===== config.mk =====
export PLATFORM = ihp-sg13g2
export DESIGN_NAME = pkt_cell_writer
export DESIGN_NICKNAME = d
export VERILOG_FILES = /design/src/rtl/pkt_buf_pkg.sv /design/src/rtl/pkt_cell_writer_keep_popcount.sv /design/src/rtl/pkt_cell_writer.sv
export SDC_FILE = /design/constraint.sdc
export NUM_CORES = 1
export LEC_CHECK = 0
export BUFFER_PORTS_ARGS = -buffer_cell sg13g2_buf_2
export CAP_MARGIN = 20
export CORE_AREA = 18 18 393 396
export CTS_CLUSTER_SIZE = 8
export DETAILED_ROUTE_END_ITERATION = 8
export DIE_AREA = 0 0 411 414
export GPL_TIMING_DRIVEN = 0
export SLEW_MARGIN = 20
export SYNTH_ARGS = -nofsm -noshare
export SYNTH_HDL_FRONTEND = slang
export SYNTH_SLANG_ARGS = --single-unit

===== constraint.sdc =====
create_clock -name clk -period 17.2 [get_ports clk]
set_clock_uncertainty 0.2 [all_clocks]
set_input_delay 5.16 -clock clk [delete_from_list [all_inputs] [get_ports clk]]
set_output_delay 5.16 -clock clk [all_outputs]
set_load 0.005 [all_outputs]

===== src/rtl/pkt_buf_pkg.sv =====
// Shared types and default sizing for the packet-buffer ingress path.
// Holds the writer FSM state enum, the cell capacity constant and the descriptor record.
package pkt_buf_pkg;

  localparam int PKG_DATA_WIDTH    = 512;
  localparam int PKG_KEEP_WIDTH    = PKG_DATA_WIDTH / 8;
  localparam int PKG_LEN_WIDTH     = 16;
  localparam int PKG_CELL_NUM      = 64;
  localparam int PKG_CELL_ID_WIDTH = $clog2(PKG_CELL_NUM);
  localparam int PKG_CELL_BEATS    = 24;
  localparam int CELL_BYTES        = PKG_CELL_BEATS * PKG_KEEP_WIDTH;

  typedef enum logic [2:0] {
    IDLE,
    WRITE,
    DROP,
    DROP_FREE,
    FREE,
    DESC
  } state_t;

  typedef struct packed {
    logic [PKG_CELL_ID_WIDTH-1:0] cell_id;
    logic [PKG_LEN_WIDTH-1:0]     len;
  } desc_t;

endpackage


===== src/rtl/pkt_cell_writer_keep_popcount.sv =====
// Combinational byte count of a tkeep vector.
// Counts every set bit, so a non-contiguous mask still yields its true population.
module keep_popcount #(
  parameter int KEEP_WIDTH = 64
) (
  input  logic [KEEP_WIDTH-1:0]       i_keep,
  output logic [$clog2(KEEP_WIDTH):0] o_count
);

  localparam int CNT_W = $clog2(KEEP_WIDTH) + 1;

  always_comb begin
    o_count = '0;
    for (int unsigned i = 0; i < KEEP_WIDTH; i++) begin
      o_count = o_count + CNT_W'(i_keep[i]);
    end
  end

endmodule


===== src/rtl/pkt_cell_writer.sv =====
// Ingress cell writer: allocates one cell per packet, writes beats to {cell, beat}, emits descriptors.
// Optional macro CELL_WR_INTENSE_DROP_EN: drop new packets instead of requesting when the pool is low.
module pkt_cell_writer
  import pkt_buf_pkg::*;
#(
  parameter int DATA_WIDTH    = PKG_DATA_WIDTH,
  parameter int KEEP_WIDTH    = DATA_WIDTH / 8,
  parameter int LEN_WIDTH     = PKG_LEN_WIDTH,
  parameter int CELL_NUM      = PKG_CELL_NUM,
  parameter int CELL_ID_WIDTH = $clog2(CELL_NUM),
  parameter int CELL_BEATS    = PKG_CELL_BEATS,
  parameter int BEAT_WIDTH    = $clog2(CELL_BEATS)
) (
  input  logic                            clk,
  input  logic                            rst,

  input  logic [DATA_WIDTH-1:0]           s_axis_tdata,
  input  logic [KEEP_WIDTH-1:0]           s_axis_tkeep,
  input  logic                            s_axis_tvalid,
  output logic                            s_axis_tready,
  input  logic                            s_axis_tlast,

  output logic                            alloc_mem_req,
  output logic [LEN_WIDTH-1:0]            alloc_mem_size,
  input  logic [CELL_ID_WIDTH-1:0]        alloc_cell_id,
  input  logic                            alloc_mem_success,
  input  logic                            alloc_mem_intense,

  output logic                            free_mem_req,
  input  logic                            free_mem_ready,
  output logic [LEN_WIDTH-1:0]            free_mem_size,
  output logic [CELL_ID_WIDTH-1:0]        free_cell_id,

  output logic                            mem_wr_en,
  output logic [CELL_ID_WIDTH+BEAT_WIDTH-1:0] mem_wr_addr,
  output logic [DATA_WIDTH-1:0]           mem_wr_data,

  output logic                            m_desc_valid,
  input  logic                            m_desc_ready,
  output logic [CELL_ID_WIDTH-1:0]        m_desc_cell_id,
  output logic [LEN_WIDTH-1:0]            m_desc_len,

  output logic [31:0]                     drop_count
);

  localparam int CNT_W = $clog2(KEEP_WIDTH) + 1;
  // One extra index bit so the "cell full" value CELL_BEATS is representable for any depth.
  localparam int IDX_W = BEAT_WIDTH + 1;
  localparam logic [IDX_W-1:0] FULL_IDX = IDX_W'(CELL_BEATS);

  state_t                   r_state;
  state_t                   w_next;
  logic [CELL_ID_WIDTH-1:0] r_cell;
  logic [IDX_W-1:0]         r_beat;
  logic [LEN_WIDTH-1:0]     r_len;
  logic [31:0]              r_drop;

  logic [CNT_W-1:0]         w_pop;
  logic                     w_intense;
  logic                     w_req;
  logic                     w_grant;
  logic                     w_full;
  logic                     w_drop_inc;

  keep_popcount #(
    .KEEP_WIDTH(KEEP_WIDTH)
  ) u_keep_popcount (
    .i_keep (s_axis_tkeep),
    .o_count(w_pop)
  );

`ifdef CELL_WR_INTENSE_DROP_EN
  assign w_intense = alloc_mem_intense;
`else
  logic w_unused_intense;
  assign w_intense        = 1'b0;
  assign w_unused_intense = alloc_mem_intense;
`endif

  assign w_full     = (r_beat == FULL_IDX);
  assign w_req      = !rst && (r_state == IDLE) && s_axis_tvalid && !w_intense;
  assign w_grant    = w_req && alloc_mem_success;
  assign w_drop_inc = !rst && s_axis_tvalid &&
                      (((r_state == IDLE) && !w_grant) || ((r_state == WRITE) && w_full));

  assign alloc_mem_size = LEN_WIDTH'(CELL_BEATS * KEEP_WIDTH);
  assign mem_wr_data    = s_axis_tdata;
  assign m_desc_cell_id = r_cell;
  assign m_desc_len     = r_len;
  assign free_cell_id   = r_cell;
  assign free_mem_size  = r_len;
  assign drop_count     = r_drop;

  always_ff @(posedge clk) begin
    if (rst) begin
      r_state <= IDLE;
    end else begin
      r_state <= w_next;
    end
  end

  always_comb begin
    w_next = r_state;
    case (r_state)
      IDLE: begin
        if (s_axis_tvalid) begin
          if (w_grant) begin
            w_next = s_axis_tlast ? DESC : WRITE;
          end else begin
            w_next = s_axis_tlast ? IDLE : DROP;
          end
        end
      end
      WRITE: begin
        if (s_axis_tvalid) begin
          if (w_full) begin
            w_next = s_axis_tlast ? FREE : DROP_FREE;
          end else if (s_axis_tlast) begin
            w_next = DESC;
          end
        end
      end
      DROP: begin
        if (s_axis_tvalid && s_axis_tlast) begin
          w_next = IDLE;
        end
      end
      DROP_FREE: begin
        if (s_axis_tvalid && s_axis_tlast) begin
          w_next = FREE;
        end
      end
      FREE: begin
        if (free_mem_ready) begin
          w_next = IDLE;
        end
      end
      DESC: begin
        if (m_desc_ready) begin
          w_next = IDLE;
        end
      end
      default: w_next = IDLE;
    endcase
  end

  // Outputs are forced quiet while rst is high so no beat or request leaks through the reset cycle.
  always_comb begin
    s_axis_tready = 1'b0;
    alloc_mem_req = w_req;
    mem_wr_en     = 1'b0;
    mem_wr_addr   = {r_cell, r_beat[BEAT_WIDTH-1:0]};
    free_mem_req  = 1'b0;
    m_desc_valid  = 1'b0;
    if (!rst) begin
      case (r_state)
        IDLE: begin
          s_axis_tready = s_axis_tvalid;
          mem_wr_en     = w_grant;
          mem_wr_addr   = {alloc_cell_id, {BEAT_WIDTH{1'b0}}};
        end
        WRITE: begin
          s_axis_tready = 1'b1;
          mem_wr_en     = s_axis_tvalid && !w_full;
        end
        DROP, DROP_FREE: begin
          s_axis_tready = 1'b1;
        end
        FREE: begin
          free_mem_req = 1'b1;
        end
        DESC: begin
          m_desc_valid = 1'b1;
        end
        default: ;
      endcase
    end
  end

  always_ff @(posedge clk) begin
    if (rst) begin
      r_cell <= '0;
      r_beat <= '0;
      r_len  <= '0;
    end else begin
      case (r_state)
        IDLE: begin
          if (w_grant) begin
            r_cell <= alloc_cell_id;
            r_beat <= IDX_W'(1);
            r_len  <= LEN_WIDTH'(w_pop);
          end
        end
        WRITE: begin
          if (s_axis_tvalid && !w_full) begin
            r_beat <= r_beat + IDX_W'(1);
            r_len  <= r_len + LEN_WIDTH'(w_pop);
          end
        end
        default: ;
      endcase
    end
  end

  always_ff @(posedge clk) begin
    if (rst) begin
      r_drop <= '0;
    end else if (w_drop_inc && (r_drop != '1)) begin
      r_drop <= r_drop + 32'd1;
    end
  end

endmodule


# Yosys cells after proc, flatten, opt, wreduce, memory -nomap -nowiden
# Index checks and enable logic that the tools add are counted.
[totals]
register_bits = 63
latch_bits = 0
ramBits = 0
rom_bits = 0
input_bits = 590
output_inout_bits = 620
word_cells = 136
n_memories = 0
[classes]
add_sub_neg = 66
n_mul = 0
div = 0
magnitude_cmp = 0
eq_ne = 16
n_shift = 0
n_mux = 29
n_bitwise = 0
reduce_logical = 20
[ops]
columns = ["operator", "n"]
rows = [
  ["$add 7x1->7", 62],
  ["$mux 3", 11],
  ["$add 32x1->32 const B", 1],
  ["$mux 16", 2],
  ["$ne 32x32->1 const B", 1],
  ["$pmux 16 s2", 1],
  ["$mux 11", 2],
  ["$pmux 3 s6", 1],
  ["$add 16x7->16", 1],
  ["$ne 2x2->1 const B", 7],
  ["$mux 6", 2],
  ["$pmux 6 s2", 1],
  ["$logic_and 1x1->1", 10],
  ["$reduce_and 7->1", 1],
  ["$add 6x1->6 const B", 1],
  ["$eq 3x2->1 const B", 2],
  ["$eq 3x3->1 const B", 2],
  ["$eq 6x5->1 const B", 1],
  ["$mux 1", 6],
  ["$pmux 1 s2", 2],
  ["$eq 3x1->1 const B", 1],
  ["$logic_not 1->1", 3],
  ["$logic_not 3->1", 1],
  ["$ne 3x3->1 const B", 1],
  ["8 further kinds", 8],
]

# Depth between registers and ports, before layout
# Gate-level depths: netlist of the first run.
[logic_depth]
depth_word = 66
ltp_mapped = 27
ltp_nobuf = 21

# By module
# Synthesis of the first run repeated with hierarchy kept, for this count alone.
[hier_totals]
hier_cells = 1417
hier_area_um2 = 15420.1
[modules_own_cells]
columns = ["mod", "instances", "cells_each", "area_per_inst_um2", "seq_area_each_um2"]
rows = [
  ["pkt_cell_writer", 1, 1016, 11056.8, 3086.3],
  ["keep_popcount", 1, 401, 4363.4, 0.0],
]

# Worst setup path before layout of the first run
# No wires, ideal clock.
[synth_path]
path_kind = "input -> output"
from = "in rst"
to = "out mem_wr_en"
t_arrival_ps = 6058
required_time_ps = 11840
path_slack_ps = 5782
path_stages = 7
n_path_buf = 3
path_cell_list = "buf_1 -> nor4_1 -> and2_1 -> nand2_1 -> buf_1 -> buf_1 -> a21oi_1"
[synth_via]
elab_chain_cells = 6
[synth_lines]
columns = ["item", "line", "source"]
rows = [
  ["from (decl)", "pkt_cell_writer.sv:15", "input logic rst,"],
  ["$logic_not 1->1", "n/a", ""],
  ["$logic_and 1x1->1 (2 in a row)", "pkt_cell_writer.sv:81", "assign w_req = !rst && (r_state == IDLE) && s_axis_tvalid && !w_intense;"],
  ["via alloc_mem_req", "pkt_cell_writer.sv:23", "output logic alloc_mem_req,"],
  ["$logic_and 1x1->1", "pkt_cell_writer.sv:82", "assign w_grant = w_req && alloc_mem_success;"],
  ["$pmux 1 s2", "pkt_cell_writer.sv:156", "case (r_state)"],
  ["$mux 1", "pkt_cell_writer.sv:155", "if (!rst) begin"],
  ["to (decl)", "pkt_cell_writer.sv:34", "output logic mem_wr_en,"],
]
# The timed path passes the listed nets, and every way through them passes these cells.

# Worst setup path in the final report of the first run
[layout_path]
from = "in rst"
to = "out mem_wr_en"
[layout_via]
elab_chain_cells = 6
[layout_lines]
columns = ["item", "line"]
rows = [
  ["$logic_not 1->1", "n/a"],
  ["$logic_and 1x1->1 (2 in a row)", "pkt_cell_writer.sv:81"],
  ["$logic_and 1x1->1", "pkt_cell_writer.sv:82"],
  ["$pmux 1 s2", "pkt_cell_writer.sv:156"],
  ["$mux 1 *", "pkt_cell_writer.sv:155"],
]
# Every way passes the cells marked *; elsewhere a longest branch is shown, timed or not.

==> results of run 1 <==
worst max-delay path by stage:
| stage | startpoint | to | slack, ps | cells after the start |
|---|---|---|---|---|
| 2_1_floorplan | rst | mem_wr_en | 5780 | 7 |
| 3_3_place_gp | rst | mem_wr_en | 5140 | 8 |
| 3_5_place_dp | rst | mem_wr_en | 4960 | 10 |
| 4_1_cts | rst | mem_wr_en | 4950 | 10 |
| 5_1_grt | rst | mem_wr_en | 4780 | 10 |
| 6_report | rst | mem_wr_en | 5020 | 10 |
cells in the final DEF (no fill, tap or decap), types with 14 or more instances in the layout:
cell and instances:
tielo 14, nand4_1 27, and2_1 32, o21ai_1 69
buf_2 671, nand2_1 109, nor2_1 116, dfrbpq_1 63
nor3_1 37, a22oi_1 17, a221oi_1 17, nand2b_1 15
a21oi_1 53, inv_1 39, xor2_1 52, tiehi 65
mux2_1 29, buf_16 18, nand3_1 39, a21o_1 20
xnor2_1 99, buf_1 613
kinds of logic (layout without fill, tap and decap cells):
kind of cell,count (synthesis),count (layout),share of synthesized area
mux,32,32,0.0355
xor+xnor,151,151,0.133
other cells,2,80,0.000880
simple gates,460,460,0.246
buf+inv,640,1344,0.283
flops,63,63,0.187
compound gates,183,183,0.115
routing by layer:
metal / vias to the layer above / track usage / share of wire
Metal2: 5629 / 0.139 / 0.41
Metal4: 68 / 0.00910 / 0.036
Metal3: 292 / 0.151 / 0.52
Metal5: - / 0.00789 / 0.030
Metal1: 5998 / - / -
state kept, by name, indices dropped and copies added (netlist names):
name / flops
drop_count: 32
free_cell_id: 6
free_mem_size: 16
r_beat: 6
r_state: 3
worst reg2reg max path, delay by kind of cell, from the launching register on:
family,cells,stage delay (ps)
compound gates,1,120
xor+xnor,1,130
buf+inv,4,480
flops,1,160
simple gates,10,1770
power by group:
group          internal (W)  switching (W)
Sequential         0.000210     0.00000689
Combinational      0.000491       0.000695
Clock              0.000142      0.0000572
Total              0.000843       0.000759
stage by stage:
step	worst slack, ps	total power [W]	util	hold WS, ps	cell area, um2
6_report	5020	0.00161	0.171	123	24000
5_1_grt	4780	0.00175	0.171	156	24000
4_1_cts	4950	0.00160	0.171	124	24000
3_5_place_dp	4960	0.00140	0.166	115	23200
3_3_place_gp	5140	0.00137	0.165	111	23100
2_1_floorplan	5780	0.00112	-	99.6	17000
final cells by class:
type / count / area, um2 / area share
multi-input combinational: 826 / 8730 / 0.363
timing repair buffer: 686 / 6190 / 0.258
buffer: 602 / 4450 / 0.185
sequential: 63 / 3090 / 0.128
clock buffer: 17 / 771 / 0.0321
tie: 79 / 573 / 0.0239
inverter: 38 / 207 / 0.00861
clock inverter: 1 / 5.44 / 0.000227
antenna: 1 / 5.44 / 0.000227
==> metrics.md, run 1 <==
| Metric | Value |
|---|---|
| Area Growth Syn to Fin | 45.7% |
| Worst-Skew Late Latency | 220 ps |
| Fmax | 82.1 MHz |
| Tcrit/Tclk final | 0.708 |
| RSZ-0062 raised after global routing | no |
| IO Pins | 1210 |
| Ys Warns | 1 |
| Worst setup path category | in -> out |
| # fillers | between 10000 and 15000 |
| Die X | between 400 and 500 um |
| Layout Cells excl Fill | approximately 2300 |
| Critical Path End Type | primary output |
| All-Layer GR Usage | 0.0773 |
| Buf+Inv Stages, Crit Path | 6 |
| Max-slew headroom | 0.828 |
| Metal2 wire length | 44400 um |
| Final HPWL DP | approximately 100000 um |
| CTS sink count | 63 |
| Initial antenna violation count | 15 |
| Routed via count | 11987 |
| Max Slew Vio Count | 0 |
| Starting DRT DRC Count | between 500 and 600 |
| CP startpoint kind | primary input |
| Tapcells | 0 |
| Num rows | just under 100 |
| TNS Setup | 0 ps |
| Slowest CP cell | nor4_1 |
| Status | finished with violations |
| Worst reg-to-reg setup slack | 14240 ps |
| Origin of the critical flop-to-flop path | r_beat[0] |
| VDD IR-drop max | roughly 4.6 mV |
| Sequential area share after synthesis | 0.187 |
| Post-DR wirelength/cell | roughly 46 um |
| Metal4 WL | 3880 um |
| Crit path max-delay family | buffers and inverters |
| Hold Startpoint | free_cell_id[3] |
| Crit-path max FO | 8 |
| Yosys reg bits | 63 |
| GP Congestion | 0.831 |
| Area share of the largest cell type after synthesis | 0.262 |
| DRT Wirelength | 108000 um |
| Hold Path End | free_cell_id[3] |
| Layout cell share with drive strength beyond 1 | 0.309 |
| Crit path time final | around 12000 ps |
| Largest net degree at the start of global routing | 17 |
| Core area | roughly 140000 um2 |
| Final Setup Violations | 0 |
| CTS tree | done |
| Post-Synthesis Cells | between 1500 and 2000 |
| Most common cell in the synthesized netlist | buf_1 |
| Maxcap violations | 0 |
| Failing checks | max-fanout violations |
| Synthesized cell area | around 16000 um2 |
| Most frequent CP cell | buf_1 |
| Avg Inst Size Synth | approximately 11 um2 |
| Max-fanout violation count | 1 |
| CTS root buf | buf_16 |
| Ranking of synthesized cells by area | buf_1 26%, dfrbpq_1 19%, xnor2_1 8.7% |
| Post-synth top area cell | buf_1 |
| R2r endpoint | drop_count[26] |
| Post-placement cell count | around 2300 |
| Lkg Pwr | 7360 nW |
| Top FF cell, synth | dfrbpq_1 |
| Hold Vio Cnt, Final | 0 |
| CTS max path bufs | 2 |
| Antenna viol nets, final | 0 |
| 1st-pass router iterations | 4 |
| Hold Buf Count CTS | 0 |
| Post-CTS Setup Bufs | 0 |
| First-pass GRT wire length | approximately 140000 um |
| Cell depth of the worst hold path | 2 |
| Crit path largest cell delay | between 200 and 300 ps |
| R2R depth | 16 |
| Post_cts resized | 0 |
| CTS Buf Count | 17 |
| Worst Path Arrival | 6820 ps |
| Gr ovfl total | 0 |
| Top cells by count, synth | 595 x buf_1, 116 x nor2_1, 109 x nand2_1 |
| CP Cell Sequence | buf_1 > nor4_1 > and2_1 > nand2_1 > buf_1 > buf_1 > buf_1 > buf_1 > a21oi_1 > buf_2 |
| Yosys cell types | 40 |
| Clk slew on worst S/H paths | about 30 ps |
| HP Class | reg -> reg |
| Drt drc | 0 |
| PD cells | 67.0 nW/um2 |
| Tightest Pin Transition | 430 ps |
| Port Buffers | approximately 670 |
| Die area | ~170000 um2 |
| Starting Density | 0.118 |
| DR vias/cell | 5.18 |
| Vias in the first global route | 12839 |
| Die H | slightly above 400 um |
| Required time of the critical path | about 12000 ps |
| H-tree levels | 4 |
| Metal3 routed WL | around 56000 um |
| Layout net count | a little under 3000 |
No activity file was read; power rests on OpenSTA's default activity.
==> run 2, diff against run 1 <==
Settings changed: CORE_AREA 18 18 393 396 to 18 18 396 399, DIE_AREA 0 0 411 414 to 0 0 414 417.
Clock period 17.2 ns to 11.4 ns, I/O delays scaled along.
==> run 2 against run 1 <==
The run still ends with max-fanout violations unresolved. First-iteration DRC count is 0.88% lower. Non-clock buffer count is the same. Wire length down 3.9%. Clock power grew 47%. Final area about the same. Setup slack worse by 2400 ps. Count of clock-buffer cells in the layout unchanged. Core utilization decreased by 0.32 points. Combinational power grew 51%.
==> metrics.md, run 2 (same netlist as run 1, synthesis figures left out) <==
| Metric | Value |
|---|---|
| Tightest Pin Transition | approximately 500 ps |
| GP Congestion | approximately 0.76 |
| CP endpoint | mem_wr_en |
| Failing checks | max-fanout violations |
| Most common cell after layout, fill and taps aside | buf_2 |
| HP Class | reg -> reg |
| Post-CTS Setup Bufs | 0 |
| RSZ-0062 raised after global routing | no |
| CTS sink count | 63 |
| Critical path origin | rst |
| Core area | 143000 um2 |
| Final Hold Slack | about 130 ps |
| Critical Path End Type | primary output |
| H-tree levels | 4 |
| Worst-Skew Late Latency | 210 ps |
| Hold Buf Count CTS | 0 |
| Die H | roughly 420 um |
| Worst Path Arrival | approximately 5200 ps |
| Starting Density | 0.115 |
| Port Buffers | about 670 |
| R2r endpoint | drop_count[26] |
| Max-fanout violation count | 1 |
| Area Growth Syn to Fin | 45.7% |
| Crit-path max FO | 8 |
| Routed via count | roughly 12000 |
| Crit path time final | 8810 ps |
| TNS Setup | 0 ps |
| Worst setup path category | in -> out |
| CTS max path bufs | 2 |
| Clk slew on worst S/H paths | approximately 20 ps |
| Hold Vio Cnt, Final | 0 |
| DRT Wirelength | 103000 um |
| Origin of the critical flop-to-flop path | r_state[0] |
| Required time of the critical path | 7780 ps |
| Initial antenna violation count | 25 |
| Max-slew headroom | 0.800 |
| Starting DRT DRC Count | approximately 560 |
| Worst reg-to-reg setup slack | about 8400 ps |
| Gr ovfl total | 0 |
| CTS root buf | buf_16 |
| Layout net count | slightly below 3000 |
| IO Pins | roughly 1200 |
| Post-DR wirelength/cell | approximately 45 um |
| Tapcells | 0 |
| Commonest cells after routing, fill and taps aside | 671 x buf_2, 613 x buf_1, 116 x nor2_1, 109 x nand2_1, 99 x xnor2_1 |
| Number of flip-flops under the largest register name | 32 |
| Layout cell share with drive strength beyond 1 | 0.309 |
| Lkg Pwr | ~7500 nW |
| Drt drc | 0 |
| Final HPWL DP | between 90000 and 100000 um |
| CTS tree | done |
| First-pass GRT wire length | 130000 um |
| Maxcap violations | 0 |
| Tcrit/Tclk final | 0.773 |
| Fmax | 113 MHz |
| DR vias/cell | 5.15 |
| CP startpoint kind | primary input |
| CTS Buf Count | 17 |
| R2R depth | 14 |
| Status | finished with violations |
| Largest net degree at the start of global routing | 17 |
| Vias in the first global route | around 13000 |
| All-Layer GR Usage | 0.0724 |
| Num rows | 100 |
| 1st-pass router iterations | 4 |
| Final Setup Violations | 0 |
| Max Slew Vio Count | 0 |
| VDD IR-drop max | roughly 7 mV |
| Die area | about 170000 um2 |
| Post_cts resized | 0 |
| Antenna viol nets, final | 0 |
| Die X | 414 um |
| PD cells | 101 nW/um2 |
-- run 2: cell count changes in the layout (fill, tap and decap cells not counted), sizes merged --
cell / delta
antennanp: +1
-- run 2: stage by stage --
| step | power, W | utilization | area (um2) | std cells | setup slack (ps) |
|---|---|---|---|---|---|
| 2_1_floorplan | 0.00168 | - | 17000 | 1608 | 3460 |
| 3_3_place_gp | 0.00208 | 0.162 | 23100 | 2276 | 2870 |
| 3_5_place_dp | 0.00213 | 0.163 | 23200 | 2294 | 2650 |
| 4_1_cts | 0.00243 | 0.168 | 24000 | 2312 | 2640 |
| 5_1_grt | 0.00266 | 0.168 | 24000 | 2314 | 2450 |
| 6_report | 0.00243 | 0.168 | 24000 | 2314 | 2590 |
-- run 2: critical path: stages --
cell and delay, ps:
buf_1 140, nor4_1 350, and2_1 210, nand2_1 120
buf_1 130, buf_1 170, buf_1 190, buf_1 230
a21oi_1 110, buf_2 120
-- run 2: layout make-up --
class,instances,area (um2)
Clock inverter,1,5.44
Sequential cell,63,3090
Buffer,602,4450
Clock buffer,17,771
Timing Repair Buffer,686,6190
Antenna cell,2,10.9
Inverter,38,207
Fill cell,10600,119000
Multi-Input combinational cell,826,8730
Tie cell,79,573
-- run 2: routing by layer --
metal   routed length (um)  global-route usage  part of all wire
Metal4                1940             0.00280             0.019
Metal3               55100               0.146              0.53
Metal2               44700               0.135              0.43
Metal5                1510             0.00375             0.015
-- run 2: worst min-delay path by stage --
stage | depth (start not counted) | slack, ps | to | from
2_1_floorplan | 2 | 100 | drop_count[31] | drop_count[31]
3_3_place_gp | 2 | 110 | drop_count[30] | drop_count[30]
3_5_place_dp | 2 | 120 | free_cell_id[3] | free_cell_id[3]
4_1_cts | 2 | 130 | free_cell_id[3] | free_cell_id[3]
5_1_grt | 2 | 140 | drop_count[31] | drop_count[31]
6_report | 2 | 130 | free_cell_id[3] | free_cell_id[3]
-- run 2: where the power goes --
part           internal [W]  total (W)  switching (W)
Sequential         0.000317   0.000327      0.0000101
Clock              0.000215   0.000304      0.0000825
Combinational      0.000741    0.00180        0.00106
Total               0.00127    0.00243        0.00115
==> run 3, diff against run 2 <==
Settings changed: ABC_AREA from default to 1, CORE_AREA 18 18 396 399 to 18 18 392 395, DIE_AREA 0 0 414 417 to 0 0 410 413.
Clock period 11.4 ns to 7.25 ns, I/O delays scaled along.
==> run 3 against run 2 <==
The flow still finishes with violations (max-fanout violations). Register-to-register slack worse by 4800 ps. Sequential power increased by 54%. Largest power group unchanged. Clock power rose by 55%. Largest cell class unchanged. Combinational power grew 19%.
==> metrics.md, run 3 <==
| Metric | Value |
|---|---|
| Yosys reg bits | 63 |
| Area share of the largest cell type after synthesis | 0.291 |
| Post-placement cell count | approximately 2200 |
| CP endpoint | free_mem_size[15] |
| HP Class | reg -> reg |
| Tcrit/Tclk final | 0.902 |
| Most common cell after layout, fill and taps aside | buf_2 |
| Crit-path max FO | 4 |
| Crit path time final | 6540 ps |
| Antenna viol nets, final | 0 |
| Xor/xnor share of the synthesized area | 0.0778 |
| Post-DR wirelength/cell | just under 50 um |
| Diode count | 0 |
| Drt drc | 0 |
| Status | finished with violations |
| CP startpoint kind | primary input |
| Ranking of synthesized cells by area | buf_1 29%, dfrbpq_1 22%, nand2_1 6.9% |
| Starting DRT DRC Count | a little under 500 |
| CTS tree | done |
| Worst Path Arrival | between 6000 and 7000 ps |
| Core Util, Final | 0.155 |
| Max-slew headroom | 0.876 |
| Maxcap violations | 0 |
| Max Slew Vio Count | 0 |
| First-pass GRT wire length | ~130000 um |
| Area Growth Syn to Fin | 54.4% |
| Avg Inst Size Synth | slightly below 10 um2 |
| Tapcells | 0 |
| Num rows | 99 |
| Largest net degree at the start of global routing | 17 |
| Clock power frac | 0.151 |
| Post-Synthesis Cells | roughly 1400 |
| R2r endpoint | drop_count[6] |
| All-Layer GR Usage | 0.0757 |
| Post-synthesis compound-gate area fraction | 0.0788 |
| Die H | around 410 um |
| Crit path max-delay family | simple AND/OR/NAND/NOR gates |
| Die area | roughly 170000 um2 |
| Most frequent CP cell | nand3_1 |
| Layout Cells excl Fill | roughly 2200 |
| Top cells by count, synth | 561 x buf_1, 133 x nand2_1, 119 x inv_1 |
| CTS root buf | buf_16 |
| Buf+Inv Stages, Crit Path | 4 |
| Yosys cell types | 30 |
| Starting Density | 0.100 |
| Commonest cells after routing, fill and taps aside | 680 x buf_2, 574 x buf_1, 133 x nand2_1, 120 x inv_1, 103 x nor2_1 |
| CTS Buf Count | 17 |
| VDD IR-drop max | a little over 40 mV |
| Origin of the critical flop-to-flop path | drop_count[1] |
| Fmax | ~150 MHz |
| # fillers | 10486 |
| Clk slew on worst S/H paths | 20 ps |
| CTS sink count | 63 |
| Post-synth top area cell | buf_1 |
| Lkg Pwr | between 7000 and 8000 nW |
| Synthesized cell area | 14000 um2 |
| 1st-pass router iterations | 5 |
| Top FF cell, synth | dfrbpq_1 |
| Simple-gate share of the synthesized area | 0.280 |
| Initial antenna violation count | 32 |
| Die X | 410 um |
| Int Pwr | about 0.0016 W |
| CTS max path bufs | 2 |
| GP Congestion | between 0.7 and 0.8 |
| Net Sw Frac | 0.480 |
| Finished Cell Area | ~22000 um2 |
| Worst-Skew Late Latency | around 210 ps |
| Worst reg-to-reg setup slack | ~3600 ps |
| Largest family of logic cells by synthesized area | buffers and inverters |
| Gr ovfl total | 0 |
| Seq pwr share | 0.161 |
| Crit path largest cell delay | between 200 and 300 ps |
| Layout net count | about 2800 |
| R2R depth | 26 |
| Critical path depth | 35 |
| Required time of the critical path | 7140 ps |
| Hold Vio Cnt, Final | 0 |
| Switch Pwr | approximately 0.0015 W |
| DR vias/cell | around 4.9 |
| Tightest Pin Transition | 310 ps |
| Core area | approximately 140000 um2 |
| Ys Warns | 1 |
| Total power | between 0.003 and 0.004 W |
| IO Pins | 1210 |
| Failing checks | max-fanout violations |
| Port Buffers | a little under 700 |
| Number of flip-flops under the largest register name | 32 |
| Critical Path End Type | register |
| H-tree levels | 4 |
| Max-fanout violation count | 1 |
| PD cells | 144 nW/um2 |
| Vias in the first global route | approximately 11000 |
| Sequential area share after synthesis | 0.221 |
| Routed via count | between 10000 and 15000 |
| Logic pwr share | 0.688 |
| Slowest CP cell | xnor2_1 |
| Final HPWL DP | approximately 100000 um |
| RSZ-0062 raised after global routing | no |
| Critical path origin | s_axis_tkeep[0] |
| Layout cell share with drive strength beyond 1 | 0.342 |
| DP Area | approximately 21000 um2 |
| Most common cell in the synthesized netlist | buf_1 |
| DRT Wirelength | around 110000 um |
| Final Setup Violations | 0 |
| Mux contribution to synthesized area | 0 |
| Worst setup path category | in -> reg |
| TNS Setup | 0 ps |
==> run 3: metrics by stage <==
stage | hold WS, ps | setup slack (ps)
floorplan | 62.2 | 1310
global placement | 87.0 | 284
detailed placement | 90.5 | 181
CTS | 97.2 | 396
global route | 116 | 20.9
finish | 91.8 | 712
==> run 3: power groups by stage <==
stage	clock network, W	registers [W]	logic, W
final	0.000470	0.000502	0.00215
after detailed placement	0	0.000506	0.00218
after floorplan	0	0.000502	0.00151
after global routing	0.000484	0.000504	0.00246
after CTS	0.000471	0.000503	0.00218
after global placement	0	0.000506	0.00211
==> run 3: kinds of logic after synthesis <==
| group | Yosys count |
|---|---|
| xor+xnor | 75 |
| compound gates | 114 |
| other cells | 2 |
| flops | 63 |
| buf+inv | 688 |
| simple gates | 467 |
==> run 3: cell type report <==
class,instances,area [um2],share of cell area
clock inverter,1,5.44,0.000252
tie,79,573,0.0265
sequential,63,3090,0.143
clock buffer,17,771,0.0357
multi-input combinational,656,6110,0.283
buffer,562,4090,0.189
inverter,126,699,0.0323
timing repair buffer,694,6280,0.291
==> run 3: repair_timing <==
| item | 4_1_cts | 5_1_grt |
|---|---|---|
| setup buffers | 0 | 2 |
| setup endpoints to repair | 0 | 6 |
| gates resized for setup | 0 | 0 |
| hold buffers | 0 | 0 |
==> run 3: metal layers <==
layer,vias to the layer above,wire length (um),global-route usage
Metal3,309,55500,0.145
Metal5,-,1690,0.00324
Metal4,80,2850,0.00514
Metal2,4931,46100,0.149
Metal1,5365,-,-
==> run 3: worst min path at each step <==
stage,start,to,cells past startpoint
3_3_place_gp,r_beat[5],r_beat[5],1
2_1_floorplan,r_beat[5],r_beat[5],1
4_1_cts,r_beat[5],r_beat[5],1
5_1_grt,r_beat[5],r_beat[5],1
6_report,r_beat[5],r_beat[5],1
3_5_place_dp,r_beat[5],r_beat[5],1
